<file path="src/rtl/hazard_pkg.sv">
// Shared constants and helpers for the decode-stage hazard/stall controller.
package hazard_pkg;

  localparam int unsigned DEF_REG_ADDR_W = 4;
  localparam int unsigned DEF_CNT_W      = 16;

  // Width of the load-use window counter for a given memory latency.
  function automatic int unsigned win_cnt_w(input int unsigned mem_lat);
    return $clog2(mem_lat + 1);
  endfunction

endpackage

</file>
<file path="src/rtl/hazard_src_compare.sv">
// Compares one decode source index against the EX and MEM destinations.
module hazard_src_compare
  import hazard_pkg::*;
#(
  parameter int unsigned REG_ADDR_W = DEF_REG_ADDR_W
) (
  input  logic [REG_ADDR_W-1:0] i_Src,
  input  logic                  i_Src_Valid,
  input  logic                  i_Exe_Wb_En,
  input  logic [REG_ADDR_W-1:0] i_Exe_Dst,
  input  logic                  i_Mem_Wb_En,
  input  logic [REG_ADDR_W-1:0] i_Mem_Dst,
  output logic                  o_Exe_Hit,
  output logic                  o_Mem_Hit
);

  // Register 0 is an ordinary register, so no zero-index exemption.
  assign o_Exe_Hit = i_Src_Valid & i_Exe_Wb_En & (i_Src == i_Exe_Dst);
  assign o_Mem_Hit = i_Src_Valid & i_Mem_Wb_En & (i_Src == i_Mem_Dst);

endmodule

</file>
<file path="src/rtl/hazard_stall_controller.sv">
// Decode-stage hazard detector with load-use stall window and stall statistics.
module hazard_stall_controller
  import hazard_pkg::*;
#(
  parameter int unsigned REG_ADDR_W = DEF_REG_ADDR_W,
  parameter int unsigned NUM_SRC    = 3,
  parameter int unsigned MEM_LAT    = 1,
  parameter int unsigned CNT_W      = DEF_CNT_W
) (
  input  logic                          clk,
  input  logic                          reset,
  input  logic [NUM_SRC*REG_ADDR_W-1:0] i_Src,
  input  logic [NUM_SRC-1:0]            i_Src_Valid,
  input  logic                          i_Sig_Exe_Write_Back_Enable,
  input  logic [REG_ADDR_W-1:0]         i_Exe_Destination,
  input  logic                          i_Sig_Exe_Memory_Read_Enable,
  input  logic                          i_Sig_Memory_Write_Back_Enable,
  input  logic [REG_ADDR_W-1:0]         i_Memory_Destination,
  input  logic                          i_Sig_Forward_Enable,
  input  logic                          i_Flush,
  output logic                          o_Sig_Hazard_Detected,
  output logic [NUM_SRC-1:0]            o_Hazard_Src,
  output logic                          o_Stall_Window,
  output logic [CNT_W-1:0]              o_Stall_Count
);

  localparam int unsigned     WIN_W    = win_cnt_w(MEM_LAT);
  localparam logic [WIN_W-1:0] WIN_LOAD = WIN_W'(MEM_LAT - 1);

  logic [NUM_SRC-1:0] w_exe_hit;
  logic [NUM_SRC-1:0] w_mem_hit;
  logic [NUM_SRC-1:0] w_mask;
  logic               w_raw;
  logic               w_win_active;
  logic               w_stall;
  logic [WIN_W-1:0]   w_win_nxt;
  logic [WIN_W-1:0]   r_win_cnt;
  logic [CNT_W-1:0]   r_stall_cnt;

  for (genvar k = 0; k < NUM_SRC; k++) begin : g_src
    hazard_src_compare #(
      .REG_ADDR_W (REG_ADDR_W)
    ) u_cmp (
      .i_Src       (i_Src[k*REG_ADDR_W +: REG_ADDR_W]),
      .i_Src_Valid (i_Src_Valid[k]),
      .i_Exe_Wb_En (i_Sig_Exe_Write_Back_Enable),
      .i_Exe_Dst   (i_Exe_Destination),
      .i_Mem_Wb_En (i_Sig_Memory_Write_Back_Enable),
      .i_Mem_Dst   (i_Memory_Destination),
      .o_Exe_Hit   (w_exe_hit[k]),
      .o_Mem_Hit   (w_mem_hit[k])
    );
  end

  // With forwarding only a load in EX can still cause a stall.
  always_comb begin
    w_mask = w_exe_hit | w_mem_hit;
    if (i_Sig_Forward_Enable) begin
      w_mask = w_exe_hit & {NUM_SRC{i_Sig_Exe_Memory_Read_Enable}};
    end
  end

  assign w_raw        = |w_mask;
  assign w_win_active = (r_win_cnt != '0);
  assign w_stall      = (w_raw | w_win_active) & ~i_Flush;

  // Flush beats decrement, decrement beats a new load (re-detection ignored).
  always_comb begin
    w_win_nxt = r_win_cnt;
    if (i_Flush) begin
      w_win_nxt = '0;
    end else if (w_win_active) begin
      w_win_nxt = r_win_cnt - WIN_W'(1);
    end else if (i_Sig_Forward_Enable && w_raw) begin
      w_win_nxt = WIN_LOAD;
    end
  end

  always_ff @(posedge clk or negedge reset) begin
    if (!reset) begin
      r_win_cnt <= '0;
    end else begin
      r_win_cnt <= w_win_nxt;
    end
  end

  always_ff @(posedge clk or negedge reset) begin
    if (!reset) begin
      r_stall_cnt <= '0;
    end else if (w_stall && (r_stall_cnt != '1)) begin
      r_stall_cnt <= r_stall_cnt + CNT_W'(1);
    end
  end

  assign o_Hazard_Src          = w_mask;
  assign o_Sig_Hazard_Detected = w_stall;
  assign o_Stall_Window        = w_win_active;
  assign o_Stall_Count         = r_stall_cnt;

endmodule

</file>
<file path="config.mk">
export PLATFORM = asap7
export DESIGN_NAME = hazard_stall_controller
export DESIGN_NICKNAME = d
export VERILOG_FILES = /design/src/rtl/hazard_pkg.sv /design/src/rtl/hazard_src_compare.sv /design/src/rtl/hazard_stall_controller.sv
export SDC_FILE = /design/constraint.sdc
export NUM_CORES = 1
export LEC_CHECK = 0
export ABC_AREA = 1
export BUFFER_PORTS_ARGS = -buffer_cell BUFx2_ASAP7_75t_R
export CORE_MARGIN = 0.75
export CORE_UTILIZATION = 35
export CORNER = BC
export CTS_CLUSTER_DIAMETER = 20
export DETAILED_ROUTE_END_ITERATION = 10
export PLACE_DENSITY = 0.68
export SLEW_MARGIN = 30
export SYNTH_ARGS = -nofsm -noshare
export SYNTH_HDL_FRONTEND = slang
export SYNTH_SLANG_ARGS = --single-unit
</file>
<file path="constraint.sdc">
# times in ps, capacitances in fF
create_clock -name clk -period 190 [get_ports clk]
set_input_delay 9.5 -clock clk [delete_from_list [all_inputs] [get_ports clk]]
set_output_delay 9.5 -clock clk [all_outputs]
set_load 3 [all_outputs]
</file>
==> key figures, run 1 <==
CTS
  – Reg clk slew, reported paths: 22 ps
  – CTS Sinks: 16
  – H-tree depth: 1
  – Num CTS Buffers: 3
  – TritonCTS clock tree: done
  – Worst-Skew Late Latency: 33 ps
  – Clock root buffer: BUFx2
  – Clk buf depth: 2

Layout
  – Final Cell Area: 34.37 um2
  – ANT cells: 0
  – Final Core Density: 45.75%
  – Fillcell total: 404
  – Share of layout cells above drive strength 1: 44.76%
  – Post-Layout Cell Count: 350
  – Max reg flops: 16
  – Area Growth Syn to Fin: 29.22%
  – Nets: 317

Routing
  – Via count: 1807
  – ANT nets after route: 0
  – Drt via density: 5.163
  – Final WL: 456 um
  – Post-route DRC: 0
  – Drt wl/cell: 1.303 um
  – Drt first pass iters: 2
  – 1st-iter DRT viols: 8

Setup path
  – Arrival time at the worst endpoint: 214 ps
  – Most used cell, CP: NOR2x2
  – Startpoint types: flop
  – Worst setup EP type: flop
  – CP Max Fanout: 7
  – CP required: 212 ps
  – Crit path buf inv count: 2
  – CP Class: reg2reg
  – Crit-path max cell delay: 52 ps
  – CP max-delay cell: DFFASRHQNx1
  – Largest delay share family, worst path: simple AND/OR/NAND/NOR gates
  – Worst path cell trace: NOR2x2, NAND2x2, NOR3x2, NAND3x2, NOR2x2, NAND2x2, BUFx6f, INVx8, NOR2x2, OAI21x1

STA
  – Fin worst setup slack: -1.529 ps
  – Final hold violation count: 0
  – Max Fclk: 5.221 GHz
  – RSZ-0062 raised after global routing: yes
  – Slew headroom: 83.55%
  – Final min period: 191.5 ps
  – Final period util: 100.8%
  – Fin. max-slew vios: 0
  – Actual slew at the worst max-slew pin: 52.63 ps
  – Final clock skew: 2.618 ps
  – Setup Viol. Count Final: 7

Global route
  – First-pass GRT wire length: 774 um
  – Vias in the first global route: 1907
  – GRT overflow: 0
  – Gr usage total: 5.805%
  – Largest net degree at the start of global routing: 17

Floorplan
  – Die Width: 10.22 um
  – CORE AREA: 75.12 um2
  – Initial Utilization: 35.40%
  – I/O pin count: 51
  – FP Rows: 32
  – Die ar.: 104.4 um2
  – Die Ht: 10.22 um

Min path
  – Hold Path Class: in2async

Power and ir drop
  – LEAKAGE: 21.36 nW
  – Maximum vdd drop: 4.202 mV
  – Power Density: 15140 nW/um2

Placed design
  – Placer Congestion: 0.5247
  – Placed Area: 33.20 um2
  – IO Port Bufs: 49
  – Cells after DPL: 342
  – Post-DP HPWL: 400 um

Synthesis
  – Post-Synthesis Cells: 205
  – Async set-reset flop share out of synthesis: 100.0%
  – Count leader, synth: NOR2x1
  – Ys flop type: DFFASRHQNx1
  – Area share of the largest cell type after synthesis: 22.81%
  – Yosys warning total: 1
  – Avg Inst Size Synth: 0.1297 um2
  – Seq/Total Area, Yosys: 22.81%
  – Top cells by count, synth: NOR2x1 (30), INVx1 (28), NAND2x1 (24), DFFASRHQNx1 (16), XOR2x2 (16)
  – Register bit total from synthesis: 16
  – Synth area leaders: DFFASRHQNx1 (23%), NOR2x1 (9.9%), XOR2x2 (9.6%), XNOR2x2 (9.0%), NAND2x1 (7.9%)
  – Cell accounting for the most synthesized area: DFFASRHQNx1
  – Netlist cell types: 26
  – Post-Syn Area: 26.59 um2

Flow run
  – Max-Cap Viols: 0

Status
  – Outcome: finished, violations left
  – Violated checks: setup timing
==> worst reg2reg max path: cells and delay by family, from the launching register on <==
kind	cells	stage delay [ps]
compound gates	1	10
buf+inv	2	31
flops	1	52
simple gates	7	87
==> through the flow <==
| stage | power [mW] | setup slack, ps | setup TNS [ps] | hold slack (ps) |
|---|---|---|---|---|
| CTS | 0.5205 | -1.483 | -3.420 | 2.200 |
| floorplan | 0.3528 | -26.40 | -299.6 | -7.404 |
| finish | 0.5203 | -1.529 | -4.648 | 2.320 |
| global placement | 0.4309 | -0.6365 | -1.263 | 16.20 |
| detailed placement | 0.4333 | -3.713 | -9.581 | 16.46 |
| global route | 0.5430 | -10.29 | -110.1 | 1.619 |
==> area by class of cell <==
type / instances / area (um2) / share of cell area (%)
multi-input cells: 151 / 18.40 / 53.54
clock buffers: 4 / 0.3937 / 1.146
tie cells: 17 / 0.7436 / 2.164
repair buffers: 67 / 5.293 / 15.40
well taps: 64 / 1.866 / 5.431
flip-flops and latches: 16 / 6.065 / 17.65
inverters: 31 / 1.604 / 4.667
==> repair_timing <==
item / CTS / global route
gates cloned: 0 / 0
pin swaps: 2 / 0
endpoints found under the hold margin: 16 / 0
setup endpoints to repair: 13 / 15
gates resized for setup: 0 / 3
setup buffers: 2 / 0
hold buffers: 2 / 0
==> power breakdown <==
group	switching [mW]	leakage [nW]	internal, mW
combinational	0.149	19.4	0.137
clock	0.0424	0.283	0.0450
sequential	0.0245	1.68	0.123
==> path summary, 6_finish.rpt <==
| kind | startpoint | endpoint | slack (ps) | depth (start not counted) |
|---|---|---|---|---|
| worst min-delay path | reset | o_Stall_Count[11]$_DFFE_PN0P_ | 2 | 3 |
| min in group clk | i_Flush | o_Stall_Count[4]$_DFFE_PN0P_ | 6 | 4 |
| worst max register to register | o_Stall_Count[0]$_DFFE_PN0P_ | o_Stall_Count[11]$_DFFE_PN0P_ | -2 | 10 |
| max in group asynchronous | reset | o_Stall_Count[6]$_DFFE_PN0P_ | 175 | 3 |
| worst max-delay path | o_Stall_Count[0]$_DFFE_PN0P_ | o_Stall_Count[11]$_DFFE_PN0P_ | -2 | 10 |
| worst min register to register | o_Stall_Count[11]$_DFFE_PN0P_ | o_Stall_Count[11]$_DFFE_PN0P_ | 39 | 1 |
==> routing by layer <==
metal	up-vias	GRT usage, %	wire (um)
M1	766	-	-
M2	937	11.52	160
M3	77	12.62	238
M4	27	1.724	34
M5	0	2.214	22
M6	0	0	0
M7	-	0	0
==> cells by family (layout without fill, tap and decap cells) <==
family / Yosys count / in the layout / synth area share [%]
and+or+nand+nor: 95 / 95 / 38.27
buffers and inverters: 36 / 102 / 9.156
xor gates and xnor gates: 31 / 31 / 18.70
AOI/OAI and AO/OA: 25 / 25 / 10.75
DFF: 16 / 16 / 22.81
other: 2 / 17 / 0.3289
==> layout by cell type (no fill, tap or decap) <==
cell	synthesis	final
XOR2x2	16	16
TIELOx1	1	1
INVx8	1	1
OAI21x1	10	10
AO21x1	2	2
XNOR2x2	15	15
NAND3x1	12	9
BUFx6f	2	3
AOI21x1	13	13
BUFx8	0	1
NOR2x2	4	4
NOR3x2	1	1
AND3x1	5	5
NAND3x2	1	4
AND3x2	1	1
INVx6	2	2
NOR3x1	3	3
INVx1	28	28
NAND2x1	24	24
NOR2x1	30	30
BUFx3	0	13
BUFx2	1	54
AND2x2	11	11
TIEHIx1	1	16
NAND2x2	2	2
DFFASRHQNx1	16	16
OR3x1	1	1
(Power assumes the default switching activity.)
==> run 2, diff against run 1 <==
--- a/config.mk
+++ b/config.mk
@@ -12,6 +12,7 @@
 export CORNER = BC
 export CTS_CLUSTER_DIAMETER = 20
 export DETAILED_ROUTE_END_ITERATION = 10
+export GPL_TIMING_DRIVEN = 0
 export PLACE_DENSITY = 0.68
 export SLEW_MARGIN = 30
 export SYNTH_ARGS = -nofsm -noshare
==> key figures, run 2 (synthesis gave the netlist of run 1 again) <==
Power and ir drop
  – Power Density: 15140 nW/um2 (about the same)
  – LEAKAGE: 21.43 nW (+0.32%)
  – Maximum vdd drop: 4.552 mV (+8.3%)

Setup path
  – Setup slack on the worst flop-to-flop path: -5 ps (-3 ps)
  – CP Max Fanout: 8 (+1)
  – Worst reg2reg path startpoint: o_Stall_Count[1]$_DFFE_PN0P_
  – Worst setup EP type: flop
  – Reg2Reg Depth: 10 (unchanged)
  – CP Class: reg2reg
  – Reg-to-Reg End: o_Stall_Count[8]$_DFFE_PN0P_
  – CP Launch Point: o_Stall_Count[1]$_DFFE_PN0P_
  – Startpoint types: flop
  – Arrival time at the worst endpoint: 215 ps (about the same)
  – CP required: 210 ps (-2 ps)

Routing
  – Post-route M2 wirelength: 159 um (-0.63%)
  – Drt via density: 5.206 (+0.84%)
  – Post-route DRC: 0 (unchanged)
  – Drt wl/cell: 1.301 um (-0.15%)
  – WL M3: 231 um (-2.9%)
  – M4 WL post-DR: 42 um (+24%)
  – Final WL: 454 um (-0.44%)
  – Drt first pass iters: 5 (+3)
  – 1st-iter DRT viols: 12 (+4)
  – ANT nets after route: 0 (unchanged)
  – Via count: 1817 (+0.55%)

Floorplan
  – Die Width: 10.22 um (unchanged)
  – Initial Utilization: 35.40% (unchanged)
  – FP Rows: 32 (unchanged)
  – Die Ht: 10.22 um (unchanged)
  – CORE AREA: 75.12 um2 (unchanged)
  – I/O pin count: 51 (unchanged)
  – Die ar.: 104.4 um2 (unchanged)

STA
  – Final clock skew: 2.190 ps (-0.4282 ps)
  – Fin worst setup slack: -4.653 ps (-3.125 ps)
  – Slew headroom: 82.96% (-0.60 points)
  – Fin. max-slew vios: 0 (unchanged)
  – RSZ-0062 raised after global routing: yes
  – Final hold violation count: 0 (unchanged)
  – Final period util: 102.4% (+1.6 points)
  – Final min period: 194.7 ps (+3.125 ps)
  – Setup Viol. Count Final: 14 (+7)
  – Actual slew at the worst max-slew pin: 54.53 ps (+1.905 ps)
  – Final hold slack: 3.280 ps (+0.9601 ps)
  – Max Fclk: 5.137 GHz (-1.6%)

Placed design
  – Post-DP HPWL: 370.4 um (-7.4%)
  – IO Port Bufs: 49 (unchanged)
  – Placer Congestion: 0.5216 (-0.59%)
  – Pre-CTS setup slack: -45.53 ps (-41.82 ps)

Layout
  – Max reg flops: 16 (unchanged)
  – Area Growth Syn to Fin: 28.45%
  – Fillcell total: 380 (-5.9%)
  – ANT cells: 0 (unchanged)
  – Most common cell after layout, fill and taps aside: BUFx2
  – Multi-input gate area in the final layout: 18.01 um2 (-2.1%)
  – Most frequent cells in the layout: BUFx2 (55), NOR2x1 (30), INVx1 (28), NAND2x1 (24)
  – Register Area: 6.065 um2 (unchanged)
  – Nets: 316 (-0.32%)
  – Share of layout cells above drive strength 1: 43.51% (-1.2 points)

CTS
  – Post-CTS Resized: 0 (unchanged)
  – Worst-Skew Late Latency: 33 ps (about the same)
  – Clock root buffer: BUFx2
  – Clk buf depth: 2 (unchanged)
  – CTS Sinks: 16 (unchanged)
  – Num CTS Buffers: 3 (unchanged)
  – Reg clk slew, reported paths: 22 ps (about the same)
  – TritonCTS clock tree: done
  – H-tree depth: 1 (unchanged)

Global route
  – Vias in the first global route: 1824 (-4.4%)
  – Largest net degree at the start of global routing: 17 (unchanged)
  – GRT overflow: 0 (unchanged)
  – Gr usage total: 5.768% (-0.037 points)
  – First-pass GRT wire length: 766 um (-1.0%)

Status
  – Outcome: finished, violations left
  – Violated checks: setup timing

Flow run
  – Max-Cap Viols: 0 (unchanged)

Min path
  – Hold Path Class: in2async
run 2: cell types whose count changed in the layout (fill, tap and decap cells not counted), sizes merged:
cell | before | now
BUF | 71 | 70
run 2: layer usage:
layer	track usage (%)	part of all wire (%)	up-vias
M1	-	-	766
M2	12.31	35	940
M3	12.06	51	85
M4	1.684	9.3	26
M5	1.880	4.4	0
M6	0	0	0
M7	0	0	-
run 2: repair_timing:
item                                    4_1_cts  5_1_grt
pin swaps                                    14        4
endpoints found under the hold margin        16        0
cloned                                        0        0
endpoints found under the setup margin       16       15
hold buffers                                  2        0
setup buffers                                10        0
run 2: final cells by class:
type                    instances  area share [%]
repair buffers                 61           13.62
multi-input cells             151           52.71
clock buffers                   4           1.152
well taps                      64           5.463
flip-flops and latches         16           17.76
tie cells                      17           2.177
inverters                      31           4.695
plain buffers                   5           2.433
run 2: through the flow:
step,std cells,power [mW],setup TNS [ps],util [%],cell area (um2)
after floorplan,220,0.3528,-299.6,-,27.25
after global placement,333,0.4127,-533.9,43.52,32.69
after detailed placement,333,0.4150,-551.7,43.52,32.69
after CTS,349,0.5217,-35.28,45.48,34.16
after global routing,349,0.5411,-156.8,45.48,34.16
final,349,0.5171,-29.97,45.48,34.16
run 2: worst max-delay path by stage:
stage               cells after the start  slack [ps]                            to
finish                                 10          -5  o_Stall_Count[8]$_DFFE_PN0P_
global route                           10         -13  o_Stall_Count[8]$_DFFE_PN0P_
CTS                                    10          -4  o_Stall_Count[8]$_DFFE_PN0P_
detailed placement                      9         -46  o_Stall_Count[8]$_DFFE_PN0P_
global placement                        9         -45  o_Stall_Count[9]$_DFFE_PN0P_
floorplan                               9         -26  o_Stall_Count[8]$_DFFE_PN0P_
run 2: critical path, stage by stage, from the launching register on:
cell,delay (ps)
DFFASRHQNx1,53
NOR2x2,14
NAND2x2,11
NOR3x2,13
NAND3x2,11
NOR2x2,16
NAND2x2,8
BUFx6f,18
INVx8,10
NOR2x2,11
AOI21x1,10
run 2: report_power, final:
part | total, mW | leakage (nW) | switching, mW | internal (mW)
clock network | 0.0875 | 0.283 | 0.0425 | 0.0450
registers | 0.148 | 1.68 | 0.0251 | 0.123
logic | 0.282 | 19.5 | 0.143 | 0.139
total | 0.517 | 21.4 | 0.211 | 0.306
==> run 3, diff against run 2 <==
==> constraint.sdc (replaced) <==
# times in ps, capacitances in fF
create_clock -name clk -period 160 [get_ports clk]
set_input_delay 8 -clock clk [delete_from_list [all_inputs] [get_ports clk]]
set_output_delay 8 -clock clk [all_outputs]
set_load 3 [all_outputs]
==> key figures, run 3 (synthesis gave the netlist of run 1 again) <==
Routing
  – M4 WL post-DR: 45 um (+7.1%)
  – Final WL: 473 um (+4.2%)
  – Post-route DRC: 0 (unchanged)
  – Drt via density: 5.300 (+1.8%)
  – Drt wl/cell: 1.340 um (+3.0%)
  – Via count: 1871 (+3.0%)
  – WL M3: 239 um (+3.5%)
  – Drt first pass iters: 6 (+1)
  – Post-route M2 wirelength: 170 um (+6.9%)
  – 1st-iter DRT viols: 35 (+23)
  – ANT nets after route: 0 (unchanged)

Setup path
  – Worst setup EP type: flop
  – Arrival time at the worst endpoint: 213 ps (-2 ps)
  – Startpoint types: flop
  – CP required: 179 ps (-32 ps)
  – CP Class: reg2reg
  – CP Max Fanout: 5 (-3)

CTS
  – H-tree depth: 1 (unchanged)
  – TritonCTS clock tree: done
  – Clock root buffer: BUFx2
  – Reg clk slew, reported paths: 20 ps (-2 ps)
  – Clk buf depth: 2 (unchanged)
  – CTS Sinks: 16 (unchanged)
  – Worst-Skew Late Latency: 32 ps (about the same)
  – Num CTS Buffers: 3 (unchanged)

Floorplan
  – Die ar.: 104.4 um2 (unchanged)
  – Initial Utilization: 35.40% (unchanged)
  – I/O pin count: 51 (unchanged)
  – Die Width: 10.22 um (unchanged)
  – Die Ht: 10.22 um (unchanged)
  – CORE AREA: 75.12 um2 (unchanged)
  – FP Rows: 32 (unchanged)

Global route
  – Largest net degree at the start of global routing: 17 (unchanged)
  – Gr usage total: 6.071% (+0.30 points)
  – GRT overflow: 0 (unchanged)
  – Vias in the first global route: 1927 (+5.6%)
  – First-pass GRT wire length: 807 um (+5.4%)

STA
  – Actual slew at the worst max-slew pin: 55.51 ps (+0.9748 ps)
  – Fin. max-slew vios: 0 (unchanged)
  – Final period util: 121.4% (+19 points)
  – Final min period: 194.3 ps (-0.3533 ps)
  – Final clock skew: 2.372 ps (+0.1817 ps)
  – Max Fclk: 5.147 GHz (+0.18%)
  – Slew headroom: 82.65% (-0.30 points)
  – Fin worst setup slack: -34.30 ps (-29.65 ps)
  – RSZ-0062 raised after global routing: yes
  – Final hold violation count: 0 (unchanged)
  – Setup Viol. Count Final: 16 (+2)

Status
  – Outcome: finished, violations left
  – Violated checks: setup timing

Placed design
  – IO Port Bufs: 49 (unchanged)
  – Post-DP HPWL: 373.7 um (+0.89%)
  – Placer Congestion: 0.5159 (-1.1%)
  – Placed Area: 32.69 um2 (unchanged)

Layout
  – Final Cell Area: 34.58 um2 (+1.2%)
  – Max reg flops: 16 (unchanged)
  – Nets: 321 (+1.6%)
  – Final Core Density: 46.04% (+0.56 points)
  – Most frequent cells in the layout: BUFx2 (54), NOR2x1 (30), INVx1 (28), NAND2x1 (23)
  – ANT cells: 0 (unchanged)
  – Area Growth Syn to Fin: 30.04%
  – Most common cell after layout, fill and taps aside: BUFx2
  – Share of layout cells above drive strength 1: 44.64% (+1.1 points)

Min path
  – Hold Path Class: in2async

Power and ir drop
  – Power Density: 17040 nW/um2 (+13%)
  – Maximum vdd drop: 3.964 mV (-13%)
  – LEAKAGE: 22.07 nW (+3.0%)

Flow run
  – Max-Cap Viols: 0 (unchanged)
[run 3: cell types whose count changed in the layout (fill, tap and decap cells not counted), sizes merged]
cell | before | now
BUF | 70 | 74
[run 3: stage by stage]
stage	hold slack [ps]	cells	setup TNS [ps]	power, mW	setup slack (ps)
after floorplan	-8.904	220	-771.0	0.4190	-56.36
after global placement	15.20	333	-1017	0.4899	-74.74
after detailed placement	14.91	333	-1028	0.4940	-75.56
after CTS	2.073	350	-502.5	0.5876	-34.42
after global routing	2.487	353	-635.9	0.6160	-42.16
final	2.072	353	-504.9	0.5894	-34.30
[run 3: routing by layer]
layer	part of all wire (%)	vias to the layer above	global-route usage, %
M1	-	775	-
M2	36	981	12.73
M3	51	90	12.74
M4	9.5	25	2.085
M5	3.6	0	1.838
M6	0	0	0
M7	0	-	0
[run 3: repair_timing]
| item | 4_1_cts | 5_1_grt |
|---|---|---|
| gates resized for setup | 1 | 2 |
| setup endpoints to repair | 17 | 17 |
| hold buffers | 2 | 0 |
| setup buffers | 12 | 3 |
| endpoints found under the hold margin | 16 | 0 |
| pin swaps | 13 | 13 |
| gates cloned | 0 | 0 |
[run 3: area by class of cell]
| cell class | count | area, um2 |
|---|---|---|
| fillers | 395 | 40.53 |
| multi-input cells | 151 | 18.06 |
| flip-flops and latches | 16 | 6.065 |
| repair buffers | 66 | 5.190 |
| well taps | 64 | 1.866 |
| inverters | 31 | 1.604 |
| plain buffers | 5 | 0.8311 |
| tie cells | 17 | 0.7436 |
| clock buffers | 3 | 0.2187 |
[run 3: worst paths after layout]
kind / cells past startpoint / startpoint / end / slack, ps
worst min-delay path: 3 / reset / o_Stall_Count[11]$_DFFE_PN0P_ / 2
worst max register to register: 9 / o_Stall_Count[1]$_DFFE_PN0P_ / o_Stall_Count[12]$_DFFE_PN0P_ / -34
max in group asynchronous: 3 / reset / o_Stall_Count[12]$_DFFE_PN0P_ / 144
worst min register to register: 1 / o_Stall_Count[11]$_DFFE_PN0P_ / o_Stall_Count[11]$_DFFE_PN0P_ / 39
min in group clk: 6 / i_Flush / o_Stall_Count[3]$_DFFE_PN0P_ / 22
worst max-delay path: 9 / o_Stall_Count[1]$_DFFE_PN0P_ / o_Stall_Count[12]$_DFFE_PN0P_ / -34
[run 3: power by group]
| part | internal (mW) | total [mW] | switching [mW] | leakage [nW] |
|---|---|---|---|---|
| registers | 0.146 | 0.176 | 0.0300 | 1.68 |
| logic | 0.170 | 0.342 | 0.173 | 20.3 |
| clock network | 0.0256 | 0.0710 | 0.0454 | 0.130 |
| total | 0.341 | 0.589 | 0.248 | 22.1 |
[run 3: worst max-delay path, stage by stage (launching register included)]
cell         delay, ps
DFFASRHQNx1         52
NOR2x2              14
NAND2x2             13
NOR3x2              14
NAND3x2             15
NOR2x2              19
NAND2x1             15
NOR2x1              11
AND2x2              17
NOR2x1               8
